==> config.mk <==
export PLATFORM = asap7
export DESIGN_NAME = grid_ascii_loader_flat
export DESIGN_NICKNAME = d
export VERILOG_FILES = /design/src/rtl/grid_ascii_loader_if.sv /design/src/rtl/grid_ascii_loader.sv /design/src/flat_wrapper.sv
export SDC_FILE = /design/constraint.sdc
export NUM_CORES = 1
export LEC_CHECK = 0
export BUFFER_PORTS_ARGS = -buffer_cell BUFx2_ASAP7_75t_R
export CAP_MARGIN = 10
export CORE_ASPECT_RATIO = 1.2
export CORE_MARGIN = 0.5
export CORE_UTILIZATION = 42
export CORNER = TC
export DETAILED_ROUTE_END_ITERATION = 10
export PLACE_DENSITY = 0.66
export SYNTH_ARGS = -nofsm -noshare
export SYNTH_HDL_FRONTEND = slang
export SYNTH_SLANG_ARGS = --single-unit
==> constraint.sdc <==
# times in ps, capacitances in fF
create_clock -name clk -period 370 [get_ports clk]
set_clock_uncertainty 5 [all_clocks]
set_input_delay 37 -clock clk [delete_from_list [all_inputs] [get_ports clk]]
set_output_delay 37 -clock clk [all_outputs]
set_load 1 [all_outputs]
==> src/rtl/grid_ascii_loader_if.sv <==
// Byte-in / grid-out bundle for grid_ascii_loader. The byte source and the grid consumer
// drive through the master modport; the loader takes the slave side.
interface grid_ascii_loader_if #(
  parameter int WIDTH = 16,
  parameter int DEPTH = 16
);
  localparam int RW = $clog2(DEPTH + 1);
  localparam int CW = $clog2(WIDTH + 1);
  localparam int NW = $clog2(WIDTH * DEPTH + 1);

  logic                     in_valid;
  logic                     in_ready;
  logic [7:0]               in_data;
  logic                     in_last;
  logic [WIDTH*DEPTH-1:0]   grid;
  logic [RW-1:0]            rows;
  logic [CW-1:0]            cols;
  logic [NW-1:0]            rolls;
  logic                     grid_valid;
  logic                     grid_ack;
  logic                     err;
  logic [1:0]               err_code;

  modport master (
    output in_valid, in_data, in_last, grid_ack,
    input  in_ready, grid, rows, cols, rolls, grid_valid, err, err_code
  );

  modport slave (
    input  in_valid, in_data, in_last, grid_ack,
    output in_ready, grid, rows, cols, rolls, grid_valid, err, err_code
  );
endinterface

==> src/rtl/grid_ascii_loader.sv <==
// Parses an ASCII puzzle ('@' roll, '.' empty, '\n' row end) into a flattened bit matrix,
// checks the grid shape and holds the finished grid until the consumer acknowledges it.
module grid_ascii_loader #(
  parameter int WIDTH = 16,
  parameter int DEPTH = 16
) (
  input logic              clk,
  input logic              rst_n,
  grid_ascii_loader_if.slave bus
);
  localparam int RW = $clog2(DEPTH + 1);
  localparam int CW = $clog2(WIDTH + 1);
  localparam int NW = $clog2(WIDTH * DEPTH + 1);
  localparam int GW = WIDTH * DEPTH;
  localparam int IW = (GW > 1) ? $clog2(GW) : 1;

  localparam logic [1:0] S_FILL = 2'd0;
  localparam logic [1:0] S_DONE = 2'd1;
  localparam logic [1:0] S_ERR  = 2'd2;

  localparam logic [7:0] CH_ROLL  = 8'h40;
  localparam logic [7:0] CH_EMPTY = 8'h2E;
  localparam logic [7:0] CH_LF    = 8'h0A;
  localparam logic [7:0] CH_CR    = 8'h0D;

  localparam logic [CW-1:0] WIDTH_C = CW'(WIDTH);
  localparam logic [RW-1:0] DEPTH_C = RW'(DEPTH);

  logic [1:0]    state_q,    state_d;
  logic [GW-1:0] grid_q,     grid_d;
  logic [RW-1:0] rows_q,     rows_d;
  logic [CW-1:0] cols_q,     cols_d;
  logic [NW-1:0] rolls_q,    rolls_d;
  logic [CW-1:0] col_cnt_q,  col_cnt_d;
  logic [1:0]    err_code_q, err_code_d;
  // Set when the byte that raised the error also ended the frame: nothing left to drain.
  logic          err_exit_q, err_exit_d;

  logic          in_ready;
  logic          fire;
  logic          is_cell;
  logic          is_lf;
  logic          err_hit;
  logic          done_hit;
  logic          close_row;
  logic          clear_all;
  logic [1:0]    code;
  logic [IW-1:0] cell_idx;

  assign in_ready = (state_q == S_FILL) || (state_q == S_ERR);
  assign fire     = bus.in_valid && in_ready;
  assign is_cell  = (bus.in_data == CH_ROLL) || (bus.in_data == CH_EMPTY);
  assign is_lf    = (bus.in_data == CH_LF);
  assign cell_idx = IW'(int'(rows_q) * WIDTH + int'(col_cnt_q));

  always_comb begin : next_state
    // NOTE: every _d and temporary takes a default first, so no path through this block infers a latch.
    state_d    = state_q;
    grid_d     = grid_q;
    rows_d     = rows_q;
    cols_d     = cols_q;
    rolls_d    = rolls_q;
    col_cnt_d  = col_cnt_q;
    err_code_d = err_code_q;
    err_exit_d = err_exit_q;
    err_hit    = 1'b0;
    done_hit   = 1'b0;
    close_row  = 1'b0;
    clear_all  = 1'b0;
    code       = 2'd0;

    case (state_q)
      S_FILL: begin
        if (fire) begin
          if (is_cell) begin
            if (col_cnt_q == WIDTH_C || rows_q == DEPTH_C) begin
              err_hit = 1'b1;
              code    = 2'd1;
            end else begin
              grid_d[cell_idx] = (bus.in_data == CH_ROLL);
              col_cnt_d        = col_cnt_q + CW'(1);
              if (bus.in_data == CH_ROLL) rolls_d = rolls_q + NW'(1);
            end
          end else if (is_lf) begin
            if (col_cnt_q == '0 && rows_q != '0) done_hit = 1'b1;
          end else if (bus.in_data != CH_CR) begin
            err_hit = 1'b1;
            code    = 2'd0;
          end

          // A row closes on '\n', or on the frame's last byte if it left a partial row open.
          close_row = !err_hit && (col_cnt_d != '0) && (is_lf || bus.in_last);
          if (close_row) begin
            if (rows_q != '0 && col_cnt_d != cols_q) begin
              err_hit = 1'b1;
              code    = 2'd2;
            end else begin
              if (rows_q == '0) cols_d = col_cnt_d;
              rows_d    = rows_q + RW'(1);
              col_cnt_d = '0;
            end
          end

          if (err_hit) begin
            state_d    = S_ERR;
            err_code_d = code;
            err_exit_d = bus.in_last;
          end else if (done_hit || bus.in_last) begin
            if (rows_d == '0) begin
              state_d    = S_ERR;
              err_code_d = 2'd3;
              err_exit_d = 1'b1;
            end else begin
              state_d = S_DONE;
            end
          end
        end
      end
      S_DONE:  if (bus.grid_ack) clear_all = 1'b1;
      S_ERR:   if (err_exit_q || (fire && bus.in_last)) clear_all = 1'b1;
      default: clear_all = 1'b1;
    endcase

    if (clear_all) begin
      state_d    = S_FILL;
      grid_d     = '0;
      rows_d     = '0;
      cols_d     = '0;
      rolls_d    = '0;
      col_cnt_d  = '0;
      err_code_d = 2'd0;
      err_exit_d = 1'b0;
    end
  end

  // NOTE: the grid is a flop vector read in parallel by the evaluators, not a RAM, so it takes reset like any other state.
  always_ff @(posedge clk or negedge rst_n) begin
    if (!rst_n) begin
      state_q    <= S_FILL;
      grid_q     <= '0;
      rows_q     <= '0;
      cols_q     <= '0;
      rolls_q    <= '0;
      col_cnt_q  <= '0;
      err_code_q <= 2'd0;
      err_exit_q <= 1'b0;
    end else begin
      // NOTE: non-blocking so every register samples the pre-edge values of the others.
      state_q    <= state_d;
      grid_q     <= grid_d;
      rows_q     <= rows_d;
      cols_q     <= cols_d;
      rolls_q    <= rolls_d;
      col_cnt_q  <= col_cnt_d;
      err_code_q <= err_code_d;
      err_exit_q <= err_exit_d;
    end
  end

  assign bus.in_ready   = in_ready;
  assign bus.grid       = grid_q;
  assign bus.rows       = rows_q;
  assign bus.cols       = cols_q;
  assign bus.rolls      = rolls_q;
  assign bus.grid_valid = (state_q == S_DONE);
  assign bus.err        = (state_q == S_ERR);
  assign bus.err_code   = err_code_q;
endmodule

==> src/flat_wrapper.sv <==
// flat-port wrapper written by rule: the top's interface ports become plain ports
module grid_ascii_loader_flat 
#(
  parameter int WIDTH = 16,
  parameter int DEPTH = 16
)
  (clk, rst_n, bus_in_valid, bus_in_data, bus_in_last, bus_grid_ack, bus_in_ready, bus_grid, bus_rows, bus_cols, bus_rolls, bus_grid_valid, bus_err, bus_err_code);
  grid_ascii_loader_if #(.WIDTH(WIDTH), .DEPTH(DEPTH)) bus_i ();
  input logic clk;
  input logic rst_n;
  input wire logic [$bits(bus_i.in_valid)-1:0] bus_in_valid;
  input wire logic [$bits(bus_i.in_data)-1:0] bus_in_data;
  input wire logic [$bits(bus_i.in_last)-1:0] bus_in_last;
  input wire logic [$bits(bus_i.grid_ack)-1:0] bus_grid_ack;
  output wire logic [$bits(bus_i.in_ready)-1:0] bus_in_ready;
  output wire logic [$bits(bus_i.grid)-1:0] bus_grid;
  output wire logic [$bits(bus_i.rows)-1:0] bus_rows;
  output wire logic [$bits(bus_i.cols)-1:0] bus_cols;
  output wire logic [$bits(bus_i.rolls)-1:0] bus_rolls;
  output wire logic [$bits(bus_i.grid_valid)-1:0] bus_grid_valid;
  output wire logic [$bits(bus_i.err)-1:0] bus_err;
  output wire logic [$bits(bus_i.err_code)-1:0] bus_err_code;
  assign bus_i.in_valid = bus_in_valid;
  assign bus_i.in_data = bus_in_data;
  assign bus_i.in_last = bus_in_last;
  assign bus_i.grid_ack = bus_grid_ack;
  assign bus_in_ready = bus_i.in_ready;
  assign bus_grid = bus_i.grid;
  assign bus_rows = bus_i.rows;
  assign bus_cols = bus_i.cols;
  assign bus_rolls = bus_i.rolls;
  assign bus_grid_valid = bus_i.grid_valid;
  assign bus_err = bus_i.err;
  assign bus_err_code = bus_i.err_code;
  grid_ascii_loader #(.WIDTH(WIDTH), .DEPTH(DEPTH)) u_core (.clk(clk), .rst_n(rst_n), .bus(bus_i));
endmodule
==> results of run 1 <==
## placed cells by master, fill, tap and decap left out, types with 6 or more instances in the layout
cell type,n
AOI21x1_ASAP7_75t_R,257
DFFASRHQNx1_ASAP7_75t_R,285
BUFx10_ASAP7_75t_R,6
AO21x1_ASAP7_75t_R,15
BUFx2_ASAP7_75t_R,297
BUFx16f_ASAP7_75t_R,14
OA21x2_ASAP7_75t_R,262
AO32x1_ASAP7_75t_R,6
OR3x1_ASAP7_75t_R,23
OR4x1_ASAP7_75t_R,9
OR2x2_ASAP7_75t_R,7
BUFx8_ASAP7_75t_R,7
XNOR2x2_ASAP7_75t_R,6
OA211x2_ASAP7_75t_R,10
AND4x1_ASAP7_75t_R,10
AND2x2_ASAP7_75t_R,16
TIEHIx1_ASAP7_75t_R,285
NAND2x1_ASAP7_75t_R,29
NOR2x2_ASAP7_75t_R,8
BUFx6f_ASAP7_75t_R,84
AND3x1_ASAP7_75t_R,290
BUFx3_ASAP7_75t_R,186
INVx1_ASAP7_75t_R,294
NOR2x1_ASAP7_75t_R,8
AND5x1_ASAP7_75t_R,11
## report_power, final
part,total [mW],switching [mW],internal (mW)
sequential,0.499,0.00274,0.496
clock,0.695,0.342,0.354
combinational,0.265,0.207,0.0582
total,1.46,0.551,0.908
## flip-flops by register name (all words and copies together), names as in the netlist
| register | cells |
|---|---|
| u_core.bus.grid | 256 |
| u_core.bus.rolls | 9 |
| u_core.bus.cols | 5 |
| u_core.bus.rows | 5 |
| u_core.col_cnt_q | 5 |
| u_core.bus.err_code | 2 |
| u_core.state_q | 2 |
| u_core.err_exit_q | 1 |
## per-stage QoR
| step | setup WS [ps] | hold slack (ps) |
|---|---|---|
| 2_1_floorplan | -27.27 | 10.84 |
| 3_3_place_gp | -47.26 | 46.47 |
| 3_5_place_dp | -50.81 | 45.24 |
| 4_1_cts | -13.27 | 4.506 |
| 5_1_grt | -22.75 | 5.124 |
| 6_report | -16.65 | 7.537 |
## metal layers
layer / vias to the layer above / part of all wire, % / GRT usage, %
M7: - / 0 / 0
M6: 0 / 0 / 0
M5: 0 / 2.1 / 1.797
M4: 190 / 12 / 2.433
M3: 1442 / 50 / 25.27
M2: 11000 / 36 / 30.67
M1: 7000 / - / -
## cell type report
cell class	count	share of cell area, %
flip-flops and latches	285	35.62
multi-input cells	1010	34.52
repair buffers	579	17.35
inverters	296	4.278
tie cells	285	4.110
clock buffers	24	2.019
well taps	192	1.846
clock inverters	6	0.2596
## how the worst max path moves through the flow
stage	cells past startpoint	end	startpoint	slack [ps]
after floorplan	10	u_core.bus.rolls[7]$_DFFE_PN0P_	u_core.col_cnt_q[3]$_DFFE_PN0P_	-27
after global placement	11	u_core.bus.rows[2]$_DFFE_PN0P_	bus_in_data[5]	-47
after detailed placement	11	u_core.bus.err_code[1]$_DFFE_PN0P_	bus_in_data[5]	-51
after CTS	9	u_core.bus.err_code[0]$_DFFE_PN0P_	u_core.col_cnt_q[3]$_DFFE_PN0P_	-13
after global routing	9	u_core.bus.grid[38]$_DFFE_PN0P_	u_core.col_cnt_q[3]$_DFFE_PN0P_	-23
final	9	u_core.bus.err_code[0]$_DFFE_PN0P_	u_core.col_cnt_q[3]$_DFFE_PN0P_	-17
## critical path, stage by stage, from the launching register on
cell                     delay [ps]
DFFASRHQNx1_ASAP7_75t_R          61
AND4x2_ASAP7_75t_R               43
AO22x2_ASAP7_75t_R               34
BUFx6f_ASAP7_75t_R               23
OA31x2_ASAP7_75t_R               28
AO221x1_ASAP7_75t_R              28
AND4x2_ASAP7_75t_R               44
OA21x2_ASAP7_75t_R               32
AND5x1_ASAP7_75t_R               39
AO211x2_ASAP7_75t_R              24
## cell usage after synthesis (all sizes together) (4+ instances only)
cell type  instances
OR5                5
INV              296
OR2                7
BUF              173
AO21              15
AOI21            257
OR3               26
OR4                9
OAI21              4
AND4              14
DFFASRHQN        285
AND5              11
AND3             294
OA21             262
OA211             10
NAND2             29
XNOR2              6
AO32               6
NOR2              16
AND2              16
## what timing repair did
action | CTS | global route
setup endpoints to repair | 140 | 171
hold buffers | 4 | 0
setup buffers | 14 | 50
gates cloned | 5 | 15
pin swaps | 30 | 13
hold endpoints to repair | 55 | 0
## cells by family (layout without fill, tap and decap cells)
group           count (synthesis)  count (layout)  share of synthesized area [%]
buf+inv                       469             905                          10.81
other cells                     1             285                        0.01842
simple gates                  430             430                          16.27
flops                         285             285                          45.49
xor+xnor                        8               8                         0.5402
compound gates                572             572                          26.88
==> reports/metrics.cfg, run 1 <==
[grt]
grt_pass1_vias=16960
largest_net_degree_at_the_start_of_global_routing=110
grtUsageTotal_pct=12.28
grt-ovfl-total=0
grt_pass1_wl_um=9635

[die]
fp.dieArea_um2=614.3
core_area_um2=561.3
die_w_um=22.71
ios=293
placementRows=96
initial_core_utilization_pct=42.32
dieHeight_um=27.05

[route]
vias=19640
drt_drc_violations_left=0
drt-initial-drc-count=542
drt_first_pass_iters=4
m4WireLength_um=792
drtAntennaViolNets=0
route.final.wire_length_um=6681
viasPerCell=7.335
m2Wirelength_um=2394
drt-wirelength-per-cell_um=2.496
wl_m3_um=3352

[critical_path]
critPathKind=register to register
arrival_ps=449
endpoint_kind=register
crit_required_ps=433
r2r.worst_path.cells=9
crit-reg2reg-capture=u_core.bus.err_code[0]$_DFFE_PN0P_
worst-r2r-setup-slack_ps=-17
worst_r2r_startpoint=u_core.col_cnt_q[3]$_DFFE_PN0P_
worstSetupStartpointType=register
crit_path_max_fanout=5

[layout]
insertedDiodeCount=0
final_util_pct=54.04
final-instance-count-excl-fill=2677
filler_cell_count=2877
post_route_cells_drive_above_1_share_pct=37.95
seqCellArea_um2=108.0
nNetsFinal=2487
fin_area_um2=303.3
multi_input_area_um2=104.7
layout-area-overhead-vs-synth_pct=27.70

[timing]
finalMaxSlewViolations=0
max_clock_freq_ghz=2.586
period_share_pct=104.5
finalWorstPathRequiredPeriod_ps=386.6
setup_tns_ps=-1013
final-setup-viol-count=124
setup_repair_after_global_routing_missed_its_margin=yes
fin_ws_ps=-16.65
finalHoldViolations=0
max_slew_margin_pct=46.67
worstMarginPinSlew_ps=170.7

[power]
design_power_total_mw=1.460
p_leak_nw=298.4
ir_drop_mv=6.040
power_density_nw_per_um2=4813

[clock_network]
clock-sinks=285
path_clk_slew_ps=20
clk_path_buf_depth=3
clock_tree.root_cell=BUFx8_ASAP7_75t_R
htree_num_levels=1
insertion_delay_ps=90
cts-buffers-inserted=17
cts_tree=built

[yosys]
synth_top_cell_by_area=DFFASRHQNx1_ASAP7_75t_R
syn-cell-area_um2=237.5
asyncSetResetFlopFracSynth_pct=100.0
post_synth_inst_count=1765
yosys_warnings=1
yosysUniqueCellTypes=35
yosys_register_bits=285
netlist.area_leader.share_pct=45.49
synth_ff_type=DFFASRHQNx1_ASAP7_75t_R
avgSynthCellArea_um2=0.1346
sequential_area_share_after_synthesis_pct=45.49
synthTopCellsByArea=DFFASRHQNx1_ASAP7_75t_R, AOI21x1_ASAP7_75t_R, OA21x2_ASAP7_75t_R

[run]
drv_cap=0

[place]
port-buffer-count=292
globalplace.congestion=0.5826
placed_cell_area_um2=285.8
place_inst=2560
place_hpwl_um=4387

[run_status]
outcome=finished with violations
violations=negative setup slack

[hold_path]
hold_path.class=input pin to async pin

No activity file was read; power rests on OpenSTA's default activity.
==> inputs of run 2 (changes only) <==
Settings changed: TNS_END_PERCENT set to 10.
==> run 2 against run 1 <==
Against the previous run:
- the run ends with max-slew violations, negative setup slack unresolved
- combinational power down 3%
- cell count shrank 2.4%
- non-clock buffer count decreased by 63
- total power fell by 1.2%
- design area shrank 2.7%
- clock power down 1%
- flip-flop and latch count did not move
- fmax decreased by 3.5%
- hold slack better by 5.8 ps
- sequential share of layout area up 1.0 points
- critical path depth fell by 4
- largest power group unchanged
==> reports/metrics.cfg, run 2 (synthesis results as in run 1) <==
[run_status]
outcome=finished with violations
violations=max-slew violations, negative setup slack

[critical_path]
crit_cells=5
r2r.worst_path.cells=5
crit_path_max_fanout=147
endpoint_kind=register
beginning_of_the_critical_path=u_core.state_q[0]$_DFFE_PN0P_
worst_r2r_startpoint=u_core.state_q[0]$_DFFE_PN0P_
worstSetupStartpointType=register
max_stage_delay_cell_worst_path=DFFASRHQNx1_ASAP7_75t_R
critPathKind=register to register
cp_cell_sequence=BUFx3 > OA211x2 > OA21x2 > BUFx12f > OA21x2
crit_required_ps=443
cp_common_cell=OA21x2_ASAP7_75t_R
crit_buf_inv=2
critical-path-max-stage-delay_ps=67
crit-reg2reg-capture=u_core.bus.grid[6]$_DFFE_PN0P_
worst-r2r-setup-slack_ps=-31
arrival_ps=473
critical_path.top_delay_family=compound AO/OA/AOI/OAI gates

[place]
placed_cell_area_um2=285.6
port-buffer-count=292
place_hpwl_um=4341
worst_slack_at_placement_ps=-52.52
globalplace.congestion=0.5694

[layout]
number_of_flip_flops_under_the_largest_register_name=256
nNetsFinal=2424
layout-area-overhead-vs-synth_pct=24.22
layout.cells.most_common=BUFx2_ASAP7_75t_R
post_route_cells_drive_above_1_share_pct=36.12
leading_cell_types_in_the_layout_fill_and_taps_excluded=BUFx2_ASAP7_75t_R, INVx1_ASAP7_75t_R, AND3x1_ASAP7_75t_R
insertedDiodeCount=0
fin_area_um2=295.0
final_util_pct=52.57

[clock_network]
insertion_delay_ps=86
cts_tree=built
clk_path_buf_depth=3
cts-buffers-inserted=17
path_clk_slew_ps=17
htree_num_levels=1
clock-sinks=285
clock_tree.root_cell=BUFx8_ASAP7_75t_R

[hold_path]
hp-start=bus_in_last
timing.hold.worst_endpoint=u_core.err_exit_q$_DFFE_PN0P_
whs_path_depth=5
hold_path.class=input pin to register

[power]
power_density_nw_per_um2=4889
p_leak_nw=279.2
ir_drop_mv=5.951

[route]
vias=19180
drt-initial-drc-count=587
drt_drc_violations_left=0
wl_m3_um=3219
viasPerCell=7.343
m4WireLength_um=677
m2Wirelength_um=2323
route.final.wire_length_um=6354
drt_first_pass_iters=6
drtAntennaViolNets=0
uppermost_routed_layer=M6
drt-wirelength-per-cell_um=2.433

[timing]
worstMarginPinSlew_ps=384.2
period_share_pct=108.3
finalMaxSlewViolations=75
finalHoldViolations=0
fin_ws_ps=-30.55
final-setup-viol-count=173
max_slew_margin_pct=-20.06
max_clock_freq_ghz=2.497
setup_tns_ps=-2041
finalWorstPathRequiredPeriod_ps=400.6
setup_repair_after_global_routing_missed_its_margin=yes

[die]
ios=293
placementRows=96
fp.dieArea_um2=614.3
die_w_um=22.71
core_area_um2=561.3
dieHeight_um=27.05
initial_core_utilization_pct=42.32

[grt]
grtUsageTotal_pct=12.03
grt_pass1_vias=16820
largest_net_degree_at_the_start_of_global_routing=148
grt_pass1_wl_um=9467
grt-ovfl-total=0

[run]
drv_cap=0

## run 2: cell count changes in the layout (fill, tap and decap cells not counted), sizes merged
cell     previous run  this run
BUF               603       542
INV               301       298
CKINVDC             1         0
## run 2: per-layer routing
metal,global-route usage (%),vias up
M1,-,6872
M2,29.87,10820
M3,25.00,1309
M4,2.248,175
M5,1.719,4
M6,0,0
M7,0,-
## run 2: where the power goes
group | total, mW | internal, mW | switching (mW)
Sequential | 0.500 | 0.497 | 0.00293
Clock | 0.686 | 0.362 | 0.325
Combinational | 0.257 | 0.0520 | 0.204
## run 2: through the flow
| stage | std cells | hold WS, ps | total power [mW] |
|---|---|---|---|
| finish | 2612 | 13.34 | 1.443 |
| CTS | 2597 | 6.663 | 1.441 |
| floorplan | 2049 | 10.84 | 0.7209 |
| global placement | 2561 | 49.44 | 0.7617 |
| detailed placement | 2561 | 49.95 | 0.7631 |
| global route | 2612 | 9.645 | 1.483 |
## run 2: tightest hold or removal path: stages
cell	delay, ps
BUFx2_ASAP7_75t_R	15
BUFx2_ASAP7_75t_R	19
INVx1_ASAP7_75t_R	13
NAND2x1_ASAP7_75t_R	10
AO221x1_ASAP7_75t_R	24
## run 2: what timing repair did
| item | 4_1_cts | 5_1_grt |
|---|---|---|
| hold buffers | 4 | 0 |
| pin swaps | 18 | 16 |
| gates cloned | 2 | 2 |
| setup buffers | 2 | 13 |
| endpoints found under the hold margin | 55 | 0 |
| setup endpoints to repair | 146 | 194 |
## run 2: worst max path at each step
| stage | slack (ps) | end |
|---|---|---|
| floorplan | -27 | u_core.bus.rolls[7]$_DFFE_PN0P_ |
| CTS | -19 | u_core.err_exit_q$_DFFE_PN0P_ |
| global route | -24 | u_core.err_exit_q$_DFFE_PN0P_ |
| finish | -31 | u_core.bus.grid[6]$_DFFE_PN0P_ |
| detailed placement | -53 | u_core.bus.rolls[7]$_DFFE_PN0P_ |
| global placement | -53 | u_core.bus.rolls[7]$_DFFE_PN0P_ |
## run 2: cell type report
| type | instances | area, µm² |
|---|---|---|
| multi-input cells | 1010 | 104.2 |
| clock buffers | 26 | 6.401 |
| fillers | 2997 | 266.2 |
| repair buffers | 516 | 45.21 |
| tie cells | 285 | 12.47 |
| inverters | 296 | 12.98 |
| clock inverters | 2 | 0.1895 |
| well taps | 192 | 5.599 |
| flip-flops and latches | 285 | 108.0 |
==> inputs of run 3 (changes only) <==
Settings changed: PLACE_DENSITY 0.66 to 0.76.
==> run 3 against run 2 <==
Against the previous run:
- the run ends with negative setup slack unresolved
- sequential share of layout area fell by 0.11 points
- register-to-register slack improved by 14 ps
- fmax up 3.6%
- hold slack got worse by 5.7 ps
- cell count rose by 0.54%
- global-route usage shrank 0.17 points
- critical path depth rose by 4
- total power shrank 1.6%
- count of clock-buffer cells in the layout is 5 lower
- design area increased by 0.30%
==> reports/metrics.cfg, run 3 (synthesis results as in run 1) <==
[run_status]
outcome=finished with violations
violations=negative setup slack

[critical_path]
critical_path.top_delay_family=simple AND/OR/NAND/NOR gates
crit_buf_inv=2
critPathKind=register to register
arrival_ps=460
r2r.worst_path.cells=9
endpoint_kind=register
cp_cell_sequence=BUFx3 > BUFx3 > OR3x1 > OR4x1 > AND4x1 > OR5x1 > AO21x1 > OA211x2 > OR3x1
max_stage_delay_cell_worst_path=DFFASRHQNx1_ASAP7_75t_R
crit_path_max_fanout=10
worstSetupStartpointType=register
crit_required_ps=443
critical-path-max-stage-delay_ps=63
crit_cells=9

[timing]
final-setup-viol-count=105
finalWorstPathRequiredPeriod_ps=386.6
setup_repair_after_global_routing_missed_its_margin=yes
max_clock_freq_ghz=2.587
finalHoldViolations=0
max_slew_margin_pct=40.77
holdWs_ps=7.606
finalMaxSlewViolations=0
fin_ws_ps=-16.59
worstMarginPinSlew_ps=189.5
period_share_pct=104.5

[grt]
grt_pass1_vias=17300
grt-ovfl-total=0
largest_net_degree_at_the_start_of_global_routing=67
grtUsageTotal_pct=11.87
grt_pass1_wl_um=9427

[route]
drt-initial-drc-count=596
vias=19300
m4WireLength_um=785
wl_m3_um=3173
m2Wirelength_um=2140
route.final.wire_length_um=6220
drtAntennaViolNets=0
drt-wirelength-per-cell_um=2.369
viasPerCell=7.349
drt_drc_violations_left=0
drt_first_pass_iters=4

[clock_network]
insertion_delay_ps=91
clock-sinks=285
cts-buffers-inserted=17
htree_num_levels=1
clock_tree.root_cell=BUFx8_ASAP7_75t_R
cts_tree=built
path_clk_slew_ps=17
clk_path_buf_depth=3

[run]
drv_cap=0

[die]
placementRows=96
initial_core_utilization_pct=42.32
dieHeight_um=27.05
core_area_um2=561.3
ios=293
fp.dieArea_um2=614.3
die_w_um=22.71

[place]
place_hpwl_um=4413
port-buffer-count=292
globalplace.congestion=0.5845
place_inst=2577
placed_cell_area_um2=287.2

[layout]
layout.cells.most_common=BUFx2_ASAP7_75t_R
layout-area-overhead-vs-synth_pct=24.60
final_util_pct=52.73
number_of_flip_flops_under_the_largest_register_name=256
nNetsFinal=2436
post_route_cells_drive_above_1_share_pct=36.44
insertedDiodeCount=0
final-instance-count-excl-fill=2626
leading_cell_types_in_the_layout_fill_and_taps_excluded=BUFx2_ASAP7_75t_R, INVx1_ASAP7_75t_R, AND3x1_ASAP7_75t_R
fin_area_um2=295.9

[hold_path]
whs_path_depth=5
hold_path.class=input pin to register

[power]
power_density_nw_per_um2=4795
ir_drop_mv=4.302
design_power_total_mw=1.419
p_leak_nw=280.8

run 3: cell count changes in the layout (fill, tap and decap cells not counted), sizes merged:
| cell | before | now |
|---|---|---|
| BUF | 542 | 549 |
| INV | 298 | 305 |
run 3: power breakdown:
group / internal, mW / switching [mW]
Sequential: 0.496 / 0.00280
Combinational: 0.0546 / 0.204
Clock: 0.324 / 0.337
Total: 0.875 / 0.544
run 3: layout make-up:
cell class / count / area (µm²)
clock buffer: 21 / 5.511
clock inverter: 9 / 0.8311
fill: 2792 / 265.3
inverter: 296 / 12.98
multi-input combinational: 1010 / 104.3
sequential: 285 / 108.0
tap: 192 / 5.599
tie: 285 / 12.47
timing repair buffer: 528 / 46.23
run 3: what timing repair did:
action | in CTS | in global routing
hold endpoints to repair | 94 | 0
hold buffers | 5 | 0
cloned | 0 | 0
setup endpoints to repair | 158 | 222
pin swaps | 30 | 15
setup buffers | 5 | 9
run 3: worst reg2reg max path, stage by stage, from the launching register on:
cell and delay [ps]:
DFFASRHQNx1_ASAP7_75t_R 63, BUFx3_ASAP7_75t_R 24, BUFx3_ASAP7_75t_R 25, OR3x1_ASAP7_75t_R 50, OR4x1_ASAP7_75t_R 46, AND4x1_ASAP7_75t_R 22, OR5x1_ASAP7_75t_R 52, AO21x1_ASAP7_75t_R 32
OA211x2_ASAP7_75t_R 32, OR3x1_ASAP7_75t_R 28
run 3: path summary, 6_finish.rpt:
kind                                                 startpoint                          endpoint  slack (ps)
worst min-delay path                                bus_in_last     u_core.err_exit_q$_DFFE_PN0P_           8
worst max register to register  u_core.col_cnt_q[2]$_DFFE_PN0P_    u_core.bus.rows[2]$_DFFE_PN0P_         -17
worst max-delay path            u_core.col_cnt_q[2]$_DFFE_PN0P_    u_core.bus.rows[2]$_DFFE_PN0P_         -17
min in group asynchronous                                 rst_n  u_core.bus.grid[128]$_DFFE_PN0P_          13
max in group asynchronous                                 rst_n   u_core.bus.grid[95]$_DFFE_PN0P_         224
worst min register to register  u_core.bus.rolls[0]$_DFFE_PN0P_   u_core.bus.rolls[0]$_DFFE_PN0P_          69
run 3: per-stage QoR:
step | setup WS, ps | TNS [ps]
after floorplan | -27.27 | -1234
after global placement | -40.36 | -5562
after detailed placement | -48.26 | -6999
after CTS | -13.02 | -228.7
after global routing | -19.13 | -1412
final | -16.59 | -447.9
run 3: layer usage:
layer / track usage [%] / part of all wire (%)
M7: 0 / 0
M6: 0 / 0
M5: 1.661 / 1.9
M4: 2.287 / 13
M3: 24.88 / 51
M2: 29.15 / 34
